### config.mk
export PLATFORM = asap7
export DESIGN_NAME = instr_loader
export DESIGN_NICKNAME = d
export VERILOG_FILES = /design/src/rtl/instr_loader.sv
export SDC_FILE = /design/constraint.sdc
export NUM_CORES = 1
export LEC_CHECK = 0
export ABC_AREA = 1
export BUFFER_PORTS_ARGS = -buffer_cell BUFx2_ASAP7_75t_R
export CORE_ASPECT_RATIO = 1.2
export CORE_MARGIN = 0.75
export CORE_UTILIZATION = 40
export CORNER = BC
export CTS_CLUSTER_SIZE = 12
export DETAILED_ROUTE_END_ITERATION = 8
export GPL_TIMING_DRIVEN = 0
export PLACE_DENSITY = 0.72
export SLEW_MARGIN = 20
export SYNTH_ARGS = -nofsm -noshare
export SYNTH_HDL_FRONTEND = slang
export SYNTH_SLANG_ARGS = --single-unit
### constraint.sdc
# times in ps, capacitances in fF
create_clock -name clk -period 550 [get_ports clk]
set_input_delay 27.5 -clock clk [delete_from_list [all_inputs] [get_ports clk]]
set_output_delay 27.5 -clock clk [all_outputs]
set_load 5 [all_outputs]
### src/rtl/instr_loader.sv
// Byte-stream instruction loader: assembles MSB-first bytes into words and
// writes them to instruction memory while holding the CPU via busy.
module instr_loader #(
    parameter int WL_addr = 32,
    parameter int WL_data = 32,
    parameter int DEPTH   = 32
) (
    input  logic               clk,
    input  logic               rst_n,
    input  logic               start,
    input  logic [WL_addr-1:0] load_len,
    input  logic [7:0]         byte_in,
    input  logic               byte_valid,
    output logic               byte_ready,
    output logic               wr_en,
    output logic [WL_addr-1:0] wr_addr,
    output logic [WL_data-1:0] wr_data,
    output logic               busy,
    output logic               done,
    output logic               err
);

    localparam int BYTES = WL_data / 8;
    localparam int BC_W  = (BYTES > 1) ? $clog2(BYTES) : 1;
    localparam logic [BC_W-1:0]    LAST_BYTE = BC_W'(BYTES - 1);
    localparam logic [WL_addr-1:0] DEPTH_W   = WL_addr'(DEPTH);

    typedef enum logic [1:0] {
        IDLE,
        RECV,
        WRITE,
        DONE
    } state_t;

    state_t state;
    state_t state_next;

    logic [WL_addr-1:0] len;
    logic [WL_addr-1:0] word_idx;
    logic [BC_W-1:0]    byte_cnt;
    logic [WL_data-1:0] asm_word;
    logic [WL_data-1:0] asm_next;
    logic [WL_addr-1:0] wr_addr_q;
    logic [WL_data-1:0] wr_data_q;
    logic               err_q;

    logic start_ok;
    logic xfer;
    logic last_byte;
    logic last_word;

    assign start_ok  = start && ((state == IDLE) || (state == DONE));
    assign xfer      = (state == RECV) && byte_valid;
    assign last_byte = xfer && (byte_cnt == LAST_BYTE);
    assign last_word = ((word_idx + WL_addr'(1)) == len);
    assign asm_next  = WL_data'({asm_word, byte_in});

    always_ff @(posedge clk) begin
        if (!rst_n) begin
            state <= IDLE;
        end else begin
            state <= state_next;
        end
    end

    always_comb begin
        state_next = state;
        case (state)
            IDLE, DONE: begin
                if (start_ok) begin
                    state_next = (load_len == '0) ? DONE : RECV;
                end
            end
            RECV: begin
                if (last_byte) begin
                    state_next = WRITE;
                end
            end
            WRITE: begin
                state_next = last_word ? DONE : RECV;
            end
            default: state_next = IDLE;
        endcase
    end

    // The write address/data are captured on the final byte so they appear
    // during WRITE and then simply hold until the next word or reset.
    always_ff @(posedge clk) begin
        if (!rst_n) begin
            len       <= '0;
            word_idx  <= '0;
            byte_cnt  <= '0;
            asm_word  <= '0;
            wr_addr_q <= '0;
            wr_data_q <= '0;
            err_q     <= 1'b0;
        end else if (start_ok) begin
            len      <= (load_len > DEPTH_W) ? DEPTH_W : load_len;
            err_q    <= (load_len > DEPTH_W);
            word_idx <= '0;
            byte_cnt <= '0;
            asm_word <= '0;
        end else begin
            if (xfer) begin
                asm_word <= asm_next;
                byte_cnt <= last_byte ? '0 : byte_cnt + BC_W'(1);
                if (last_byte) begin
                    wr_addr_q <= word_idx;
                    wr_data_q <= asm_next;
                end
            end
            if ((state == WRITE) && !last_word) begin
                word_idx <= word_idx + WL_addr'(1);
            end
        end
    end

    always_comb begin
        byte_ready = 1'b0;
        wr_en      = 1'b0;
        busy       = 1'b0;
        done       = 1'b0;
        case (state)
            RECV: begin
                byte_ready = 1'b1;
                busy       = 1'b1;
            end
            WRITE: begin
                wr_en = 1'b1;
                busy  = 1'b1;
            end
            DONE: begin
                done = 1'b1;
            end
            default: begin
                byte_ready = 1'b0;
            end
        endcase
    end

    assign wr_addr = wr_addr_q;
    assign wr_data = wr_data_q;
    assign err     = err_q;

endmodule

# After elaboration in Yosys (flattened, before gate mapping)
# Index checks and enable logic that the tools add are counted.
dict set report word_totals {
  output_inout_bits 69
  in_bits 44
  register_bits 157
}
dict set report op_classes {
  n_bitwise 2
  addsub 2
  n_eq_ne 7
  reduce_logical 13
  n_mux 11
  n_lt_le_gt_ge 1
}
# operator count
set op_table {}
lappend op_table {{$add 32x1->32 const B} 1}
lappend op_table {{$eq 32x32->1} 1}
lappend op_table {{$gt 32x6->1 const B} 1}
lappend op_table {{$logic_not 32->1} 1}
lappend op_table {{$mux 32} 1}
lappend op_table {{$mux 2} 5}
lappend op_table {{$eq 2x2->1 const B} 3}
lappend op_table {{$pmux 2 s3} 1}
lappend op_table {{$reduce_or 2->1} 3}
lappend op_table {{$logic_and 1x1->1} 4}
lappend op_table {{$mux 1} 4}
lappend op_table {{$ne 2x2->1 const B} 2}
lappend op_table {{$reduce_and 3->1} 1}
lappend op_table {{$add 2x1->2 const B} 1}
lappend op_table {{$eq 2x1->1 const B} 1}
lappend op_table {{$logic_not 2->1} 1}
lappend op_table {{$not 1->1} 2}
lappend op_table {{$reduce_and 2->1} 1}
lappend op_table {{$logic_not 1->1} 1}
lappend op_table {{$logic_or 1x1->1} 1}

# Logic depth before layout (Yosys ltp)
# Gate-level depths: netlist of run 1.
dict set report logic_depth {
  depth_word 5
  mapped_depth 16
  ltp_nobuf 14
}

# Worst setup path after synthesis of run 1
# No wires, ideal clock.
dict set report synth_path {
  kind {reg-to-reg}
  from {register word_idx[1]}
  to {register word_idx[18]}
  n_path_buf 1
  setup_time_ps 15.4
  path_stages_with_launch 13
  path_slack_ps 250.4
  t_arrival_ps 284.2
  path_cell_list {DFFHQNx1 -> NOR2x2 -> NAND2x2 -> NOR2x1 -> NAND3x1 -> XOR2x2 -> NOR2x1 -> NAND2x1 -> NOR3x1 -> AOI21x1 -> BUFx6f -> NOR2x1 -> NOR2x2}
}
dict set report synth_via {
  elab_chain_cells 4
}
# element line
set synth_rtl {}
lappend synth_rtl {{start, declared} 39} ;# logic [WL_addr-1:0] word_idx;
lappend synth_rtl {{start signal, assigned} 113} ;# word_idx <= word_idx + WL_addr'(1);
lappend synth_rtl {{$add 32x1->32 *} {55, 113}}
lappend synth_rtl {{$eq 32x32->1} 55} ;# assign last_word = ((word_idx + WL_addr'(1)) == len);
lappend synth_rtl {{$logic_not 1->1} 112} ;# if ((state == WRITE) && !last_word) begin
lappend synth_rtl {{$logic_and 1x1->1} 112}
# Mark *: on every way between the ends. The rest lies on a longest branch, timed or not.
# A chain may end at the register's enable or synchronous reset.

# Worst setup path after layout of run 1
dict set report layout_path {
  from {register word_idx[1]}
  to {register word_idx[21]}
}
# The elaborated chain is that of the path after synthesis.

==> flow_metrics.env, run 1 <==
export IMPL_synth_seq_cells=131
export IMPL_min_from="load_len[5]"
export IMPL_routed_top_layer="M5"
export IMPL_seqPwrFrac_pct=38.9
export IMPL_hold_end="len[5]"
export IMPL_required_ps=603
export IMPL_dp_hpwl_mm=1.698
export IMPL_clk_latency_ps=63
export IMPL_postCtsSetupRepairBufs=0
export IMPL_cts_made_buffers=17
export IMPL_yosysTopAreaCell="DFFHQNx1"
export IMPL_nNetsFinal=1130
export IMPL_initial_core_util_pct=40.73
export IMPL_synthCells=932
export IMPL_rsz0062_at_grt="no"
export IMPL_drtPass1Iterations=4
export IMPL_die_y_um=19.58
export IMPL_clock_path_buffers=2
export IMPL_syn_area_um2=109.0
export IMPL_n_antenna_cell=0
export IMPL_cp_slowest_cell="DFFHQNx1"
export IMPL_maxCapViolCount=0
export IMPL_place_congestion=0.5847
export IMPL_min_path_type="in -> reg"
export IMPL_io_pins=113
export IMPL_fin_setup_tns_ps=0
export IMPL_dp_slack_ps=220.4
export IMPL_grt_total_usage_pct=8.152
export IMPL_skew_ps=5.027
export IMPL_p_sw_uw=290.5
export IMPL_cts_root_buf="BUFx4"
export IMPL_yosys_top_cells_count="INVx1 (173), NOR2x1 (155), NAND2x1 (145)"
export IMPL_rrSetupSlack_ps=219
export IMPL_cts_sinks=131
export IMPL_routed_wl_mm=2.129
export IMPL_drtIter0Drc=118
export IMPL_detail_route_antenna_nets=0
export IMPL_m4RoutedLength_um=118
export IMPL_powerDensity_nw_per_um2=7732
export IMPL_yosysWarnings=1
export IMPL_crit_path_max_incr_delay_ps=56
export IMPL_yosysMostFrequentCell="INVx1"
export IMPL_end_kind="flip-flop"
export IMPL_drive_gt1_share_pct=32.76
export IMPL_synth_area_leaders="DFFHQNx1 (35%), NOR2x1 (12%), NAND2x1 (12%)"
export IMPL_hold_viol=0
export IMPL_viasPerCell=6.140
export IMPL_area_growth_pct=18.25
export IMPL_p_comb_share_pct=18.1
export IMPL_regToRegStartpoint="word_idx[1]"
export IMPL_m2_length_um=810
export IMPL_wl_m3_mm=1.118
export IMPL_p_int_uw=705.6
export IMPL_rows=66
export IMPL_grt_overflow_total=0
export IMPL_setup_viol=0
export IMPL_synth_ff_type="DFFHQNx1"
export IMPL_die_area_um2=324.3
export IMPL_arrival_ps=384
export IMPL_synth_adder_area_share_pct=0
export IMPL_clockPowerShare_pct=42.9
export IMPL_reg2reg_depth=15
export IMPL_peakVddDrop_uv=2775
export IMPL_async_reset_ff_share_pct=0
export IMPL_syn_avg_cell_area_um2=0.1169
export IMPL_core_area_um2=267.5
export IMPL_synth_top_area_share_pct=35.06
export IMPL_grt_max_degree=17
export IMPL_finalCriticalPeriod_ps=330.6
export IMPL_fin_crit_sh_pct=60.10
export IMPL_crit_top_cell="NOR2x1"
export IMPL_worstPathMaxFanout=10
export IMPL_wl_per_cell_um=1.729
export IMPL_clk_pin_slew_ps=13
export IMPL_whs_ps=3.302
export IMPL_port_buffers=111
export IMPL_cp_cell_sequence="NOR2x2, NAND2x2, NOR2x1, NAND2x2, NOR2x1, INVx1, NAND2x1, NAND2x1, NOR2x1, NAND2x1, NOR2x1, AOI21x1, BUFx6f, NOR2x1, NOR2x2"
export IMPL_drc=0
export IMPL_status="finished, final reports clean"
export IMPL_die_w_um=16.57
export IMPL_p_sw_share_pct=29.16
export IMPL_p_total_uw=996.2
export IMPL_synth_comb_area_leader="simple AND/OR/NAND/NOR gates"
export IMPL_synth_compound_area_share_pct=17.78
export IMPL_maxSlewViolCount=0
export IMPL_synth_distinct_cells=30
export IMPL_leakage_uw=0.08299
export IMPL_design_area_um2=128.8
export IMPL_placed_cell_area_um2=120.9
export IMPL_fmax_ghz=3.025
export IMPL_grt_pass1_wl_mm=3.445
export IMPL_yosysSeqAreaShare_pct=35.06
export IMPL_syn_nets=976
export IMPL_grt_pass1_vias=7483
export IMPL_synth_simple_area_share_pct=33.60
export IMPL_reg2reg_to="word_idx[21]"
export IMPL_setup_ws_ps=219.4
export IMPL_hold_path_depth=4
export IMPL_via_count=7558
export IMPL_crit_type="reg -> reg"
export IMPL_maxSlewHeadroom_pct=80.74
export IMPL_tightest_slew_ps=61.62
export IMPL_cts_tree="built"
export IMPL_cp_start_kind="flip-flop"
export IMPL_h_tree_depth=4
export IMPL_synth_xor_area_share_pct=3.091
## layout by cell type, fill, tap and decap left out, types with 3 or more instances in the layout
master,count
AO21x1,33
NAND2x1,145
NAND2x2,3
OR4x1,3
INVx6,3
NAND3x1,7
INVx1,173
BUFx6f,7
OR5x1,3
OAI21x1,49
XOR2x2,20
OA211x2,64
NOR2x2,21
AND2x2,35
INVx2,4
BUFx10,16
NOR3x1,6
DFFHQNx1,131
AOI21x1,18
NOR2x1,155
INVx3,4
AND3x1,5
AND4x1,5
BUFx2,169
## critical path: cells and delay by family (launching register included)
kind | cells | cell delay [ps]
AOI/OAI and AO/OA | 1 | 22
buffers and inverters | 2 | 34
and+or+nand+nor | 12 | 198
DFF | 1 | 56
## how the worst max path moves through the flow
stage,startpoint,to,cells past startpoint
global route,word_idx[1],word_idx[19],15
global placement,word_idx[1],word_idx[19],15
floorplan,word_idx[1],word_idx[18],12
detailed placement,word_idx[1],word_idx[19],14
CTS,word_idx[1],word_idx[21],15
finish,word_idx[1],word_idx[21],15
## metal layers
metal  GRT usage, %  up-vias
M6                0        0
M3            17.76      314
M7                0        -
M5            2.701        0
M4            1.839      101
M1                -     3185
M2            17.08     3958
## power groups by stage
| stage | Sequential (uW) | Combinational, uW | Clock [uW] |
|---|---|---|---|
| finish | 388 | 180 | 428 |
| global route | 388 | 189 | 444 |
| CTS | 388 | 181 | 432 |
| detailed placement | 399 | 177 | 0 |
| global placement | 399 | 176 | 0 |
| floorplan | 398 | 152 | 0 |
## logic make-up (layout without fill, tap and decap cells)
logic type             count (synthesis)  after routing
buffers and inverters                219            386
XOR/XNOR                              21             21
AO/OA/AOI/OAI                        172            172
AND/OR/NAND/NOR                      389            389
flip-flops                           131            131
## area by class of cell
cell class	instances	area, um^2
buffer	42	3.601
timing repair buffer	135	9.842
clock inverter	10	1.414
multi-input combinational	582	59.36
fill	1380	138.7
tap	132	3.849
sequential	131	38.20
clock buffer	22	4.782
inverter	177	7.800
## state kept, by name, summed over array words and instances, names as in the netlist
register / count
word_idx: 32
wr_addr: 32
wr_data: 32
asm_word: 24
len: 6
byte_cnt: 2
state: 2
err: 1
## what timing repair did
item | in CTS | in global routing
gates resized for setup | 0 | 0
hold buffers | 24 | 0
endpoints found under the setup margin | 0 | 0
hold endpoints to repair | 23 | 0
## stage by stage
stage                     instances  util (%)
final                          1231     48.16
after floorplan                 932         -
after CTS                      1231     48.16
after global placement         1175     45.19
after global routing           1231     48.16
after detailed placement       1175     45.19
(Power assumes the default switching activity.)
==> run 2: changes to the inputs <==
==> constraint.sdc (replaced) <==
# times in ps, capacitances in fF
create_clock -name clk -period 310 [get_ports clk]
set_input_delay 15.5 -clock clk [delete_from_list [all_inputs] [get_ports clk]]
set_output_delay 15.5 -clock clk [all_outputs]
set_load 5 [all_outputs]
==> flow_metrics.env, run 2 (synthesized netlist as in run 1, its figures left out) <==
export IMPL_fmax_ghz=3.299
export IMPL_grt_pass1_vias=7629
export IMPL_core_area_um2=267.5
export IMPL_groute_layer_m4_usage_pct=1.839
export IMPL_min_path_type="in -> reg"
export IMPL_die_y_um=19.58
export IMPL_final_cell_mix="BUFx2 (189), INVx1 (172), NOR2x1 (153)"
export IMPL_port_buffers=111
export IMPL_whs_ps=4.106
export IMPL_end_kind="flip-flop"
export IMPL_cts_made_buffers=17
export IMPL_clk_pin_slew_ps=13
export IMPL_place_congestion=0.5847
export IMPL_dpl_cell_count=1175
export IMPL_final_cells=1281
export IMPL_cts_tree="built"
export IMPL_n_antenna_cell=0
export IMPL_drive_gt1_share_pct=36.55
export IMPL_drtIter0Drc=103
export IMPL_clk_latency_ps=63
export IMPL_grt_util_m3_pct=17.95
export IMPL_cts_sinks=131
export IMPL_die_area_um2=324.3
export IMPL_maxSlewViolCount=0
export IMPL_viasPerCell=6.120
export IMPL_routed_wl_mm=2.228
export IMPL_skew_ps=5.111
export IMPL_peakVddDrop_uv=4927
export IMPL_io_pins=113
export IMPL_ff_latch_area_um2=38.23
export IMPL_arrival_ps=362
export IMPL_via_count=7840
export IMPL_drc=0
export IMPL_rows=66
export IMPL_initial_core_util_pct=40.73
export IMPL_wl_per_cell_um=1.739
export IMPL_powerDensity_nw_per_um2=13420
export IMPL_grt_most_used_layer="M3"
export IMPL_status="finished, final reports clean"
export IMPL_nNetsFinal=1180
export IMPL_finalCriticalPeriod_ps=303.1
export IMPL_h_tree_depth=4
export IMPL_maxCapViolCount=0
export IMPL_grt_use_m2_pct=17.31
export IMPL_worstPathMaxFanout=10
export IMPL_cts_root_buf="BUFx4"
export IMPL_area_growth_pct=22.63
export IMPL_clock_path_buffers=2
export IMPL_grt_max_degree=17
export IMPL_leakage_uw=0.08884
export IMPL_hold_viol=0
export IMPL_detail_route_antenna_nets=0
export IMPL_grt_pass1_wl_mm=3.495
export IMPL_tightest_slew_ps=58.47
export IMPL_rsz0062_at_grt="yes"
export IMPL_die_w_um=16.57
export IMPL_maxSlewHeadroom_pct=81.73
export IMPL_grt_overflow_total=0
export IMPL_fillerInstances=1348
export IMPL_fin_crit_sh_pct=97.77
export IMPL_cp_start_kind="flip-flop"
export IMPL_grt_total_usage_pct=8.252
export IMPL_multi_input_area_um2=59.76
export IMPL_required_ps=369
export IMPL_setup_viol=0
export IMPL_crit_type="reg -> reg"
export IMPL_final_common_cell="BUFx2"
export IMPL_drtPass1Iterations=4
export IMPL_dp_hpwl_mm=1.698
[run 2: changes by cell type in the layout (fill, tap and decap cells not counted), moves of 2 or more]
cell and delta:
BUFx2 +20, BUFx3 +28, DFFHQNx1 -2, DFFHQNx2 +2
NAND2x1 -5, NAND2x2 +5, NOR2x1 -2, NOR2x2 +2
[run 2: path summary, 6_finish.rpt]
| check | start | end | slack (ps) | cells after the start |
|---|---|---|---|---|
| max | word_idx[1] | word_idx[12] | 7 | 15 |
| min | load_len[3] | len[3] | 4 | 5 |
| max reg2reg | word_idx[1] | word_idx[12] | 7 | 15 |
| min reg2reg | state[0] | state[1] | 52 | 3 |
[run 2: final cells by class]
cell class / instances / area share [%]
clock inverters: 10 / 1.058
well taps: 132 / 2.881
plain buffers: 42 / 2.783
clock buffers: 22 / 3.579
inverters: 177 / 5.849
repair buffers: 185 / 10.51
multi-input cells: 582 / 44.73
flip-flops and latches: 131 / 28.61
[run 2: what timing repair did]
| item | CTS | global route |
|---|---|---|
| gates cloned | 0 | 5 |
| pin swaps | 3 | 9 |
| setup endpoints to repair | 32 | 32 |
| setup buffers | 5 | 21 |
| hold buffers | 43 | 0 |
| gates resized for setup | 4 | 11 |
| endpoints found under the hold margin | 25 | 0 |
[run 2: per-stage QoR]
stage                     total power, uW  cell area [um^2]  worst slack (ps)  utilization [%]  setup TNS [ps]
final                                1793             133.6             6.908            49.95               0
after CTS                            1781             130.8             1.488            48.90               0
after global placement               1021             120.9            -18.29            45.19          -494.2
after floorplan                     975.3             109.0             10.42                -               0
after global routing                 1838             133.6            -2.766            49.95          -7.418
after detailed placement             1023             120.9            -19.60            45.19          -524.4
[run 2: critical path, stage by stage, from the launching register on]
cell	delay [ps]
DFFHQNx2	51
NOR2x2	17
NAND2x2	24
NOR2x2	20
NAND2x1	26
INVx2	15
NAND2x1	14
NAND2x1	13
NAND2x1	14
NOR2x1	11
NAND3x1	15
OAI21x1	15
BUFx6f	20
BUFx12f	16
OAI21x1	15
NOR2x2	8
[run 2: power by group]
part / total, uW / leakage, uW / internal (uW) / switching, uW
clock network: 759 / 0.00540 / 461 / 298
logic: 345 / 0.0618 / 138 / 206
registers: 689 / 0.0217 / 669 / 19.7
[run 2: routing by layer]
layer	vias up	wire length, um
M7	-	0
M6	0	0
M5	0	86
M4	104	132
M3	332	1183
M2	4119	826
M1	3285	-
==> run 3: changes to the inputs <==
==> constraint.sdc (replaced) <==
# times in ps, capacitances in fF
create_clock -name clk -period 310 [get_ports clk]
set_input_delay 46.5 -clock clk [delete_from_list [all_inputs] [get_ports clk]]
set_output_delay 46.5 -clock clk [all_outputs]
set_load 5 [all_outputs]
==> flow_metrics.env, run 3 (synthesized netlist as in run 1, its figures left out) <==
export IMPL_wl_per_cell_um=1.771
export IMPL_end_kind="flip-flop"
export IMPL_p_total_uw=1782
export IMPL_grt_total_usage_pct=8.108
export IMPL_die_w_um=16.57
export IMPL_via_count=7657
export IMPL_arrival_ps=363
export IMPL_maxCapViolCount=0
export IMPL_m2_length_um=817
export IMPL_core_area_um2=267.5
export IMPL_crit_path_max_incr_delay_ps=51
export IMPL_design_area_um2=130.5
export IMPL_cp_buffers_inverters=3
export IMPL_reg2reg_depth=15
export IMPL_area_growth_pct=19.75
export IMPL_crit_top_cell="NAND2x1"
export IMPL_final_common_cell="INVx1"
export IMPL_detail_route_antenna_nets=0
export IMPL_drive_gt1_share_pct=34.09
export IMPL_peakVddDrop_uv=4910
export IMPL_fin_crit_sh_pct=98.01
export IMPL_powerDensity_nw_per_um2=13660
export IMPL_drc=0
export IMPL_placed_cell_area_um2=120.9
export IMPL_fmax_ghz=3.291
export IMPL_port_buffers=111
export IMPL_clk_latency_ps=64
export IMPL_min_path_type="in -> reg"
export IMPL_grt_overflow_total=0
export IMPL_ff_latch_area_um2=38.23
export IMPL_rrSetupSlack_ps=6
export IMPL_worstPathMaxFanout=10
export IMPL_crit_end="word_idx[12]"
export IMPL_grt_pass1_vias=7403
export IMPL_cp_top_family="simple AND/OR/NAND/NOR gates"
export IMPL_place_congestion=0.5847
export IMPL_startpoint="word_idx[1]"
export IMPL_cp_cell_sequence="NOR2x2, NAND2x2, NOR2x2, NAND2x1, INVx2, NAND2x1, NAND2x1, NAND2x1, NOR2x1, NAND3x1, OAI21x1, BUFx6f, BUFx12f, OAI21x1, NOR2x2"
export IMPL_initial_core_util_pct=40.73
export IMPL_dp_slack_ps=-19.60
export IMPL_status="finished, final reports clean"
export IMPL_die_area_um2=324.3
export IMPL_cts_sinks=131
export IMPL_wl_m3_mm=1.159
export IMPL_grt_pass1_wl_mm=3.421
export IMPL_hold_viol=0
export IMPL_drtIter0Drc=95
export IMPL_leakage_uw=0.08674
export IMPL_dpl_cell_count=1175
export IMPL_setup_viol=0
export IMPL_clock_path_buffers=2
export IMPL_grt_max_degree=17
export IMPL_final_cell_mix="INVx1 (172), NOR2x1 (153), BUFx2 (146)"
export IMPL_m4RoutedLength_um=131
export IMPL_dp_hpwl_mm=1.698
export IMPL_clk_pin_slew_ps=14
export IMPL_tightest_slew_ps=61.27
export IMPL_drtPass1Iterations=4
export IMPL_setup_ws_ps=6.158
export IMPL_skew_ps=5.416
export IMPL_h_tree_depth=4
export IMPL_multi_input_area_um2=59.76
export IMPL_required_ps=369
export IMPL_routed_wl_mm=2.193
export IMPL_cts_made_buffers=17
export IMPL_cp_slowest_cell="DFFHQNx2"
export IMPL_n_antenna_cell=0
export IMPL_final_cells=1238
export IMPL_rsz0062_at_grt="yes"
export IMPL_cp_start_kind="flip-flop"
export IMPL_rows=66
export IMPL_viasPerCell=6.185
export IMPL_path_depth=15
export IMPL_io_pins=113
export IMPL_fillerInstances=1364
export IMPL_maxSlewViolCount=0
export IMPL_cts_tree="built"
export IMPL_reg2reg_to="word_idx[12]"
export IMPL_crit_type="reg -> reg"
export IMPL_regToRegStartpoint="word_idx[1]"
export IMPL_cts_root_buf="BUFx4"
export IMPL_die_y_um=19.58
export IMPL_nNetsFinal=1137
export IMPL_maxSlewHeadroom_pct=80.85
export IMPL_finalCriticalPeriod_ps=303.8
run 3: cell count changes in the layout (fill, tap and decap cells not counted), sizes merged:
| cell | change |
|---|---|
| BUF | -43 |
run 3: layer usage:
metal	vias to the layer above	part of all wire, %	track usage, %
M1	3199	-	-
M2	4036	37	17.01
M3	325	53	17.53
M4	97	6.0	1.863
M5	0	3.9	2.813
M6	0	0	0
M7	-	0	0
run 3: worst min path at each step:
stage,from,slack [ps],endpoint,cells after the start
6_report,byte_in[6],6,wr_data[6],2
5_1_grt,byte_in[6],3,wr_data[6],2
4_1_cts,byte_in[5],3,wr_data[5],2
3_5_place_dp,len[5],51,len[5],1
3_3_place_gp,len[5],51,len[5],1
2_1_floorplan,len[5],46,len[5],1
run 3: repair_timing:
item | 4_1_cts | 5_1_grt
gates cloned | 0 | 5
setup buffers | 5 | 21
pin swaps | 3 | 9
hold endpoints to repair | 0 | 0
endpoints found under the setup margin | 32 | 32
hold buffers | 0 | 0
resized for setup | 4 | 11
run 3: metrics by stage:
stage / hold slack [ps] / setup TNS [ps] / utilization, %
CTS: 3.368 / 0 / 47.73
floorplan: 46.28 / 0 / -
global placement: 51.42 / -494.2 / 45.19
finish: 5.570 / 0 / 48.77
global route: 2.809 / -7.418 / 48.77
detailed placement: 51.06 / -524.4 / 45.19
run 3: report_power, final:
part           leakage [uW]  switching (uW)  internal [uW]  total, uW
clock               0.00540             298            462        759
sequential           0.0217            19.7            669        689
combinational        0.0597             203            131        334
run 3: final cells by class:
class                   count  area share (%)
multi-input cells         582           45.80
well taps                 132           2.950
flip-flops and latches    131           29.30
clock buffers              22           3.665
repair buffers            142           8.358
inverters                 177           5.990
clock inverters            10           1.084
plain buffers              42           2.849
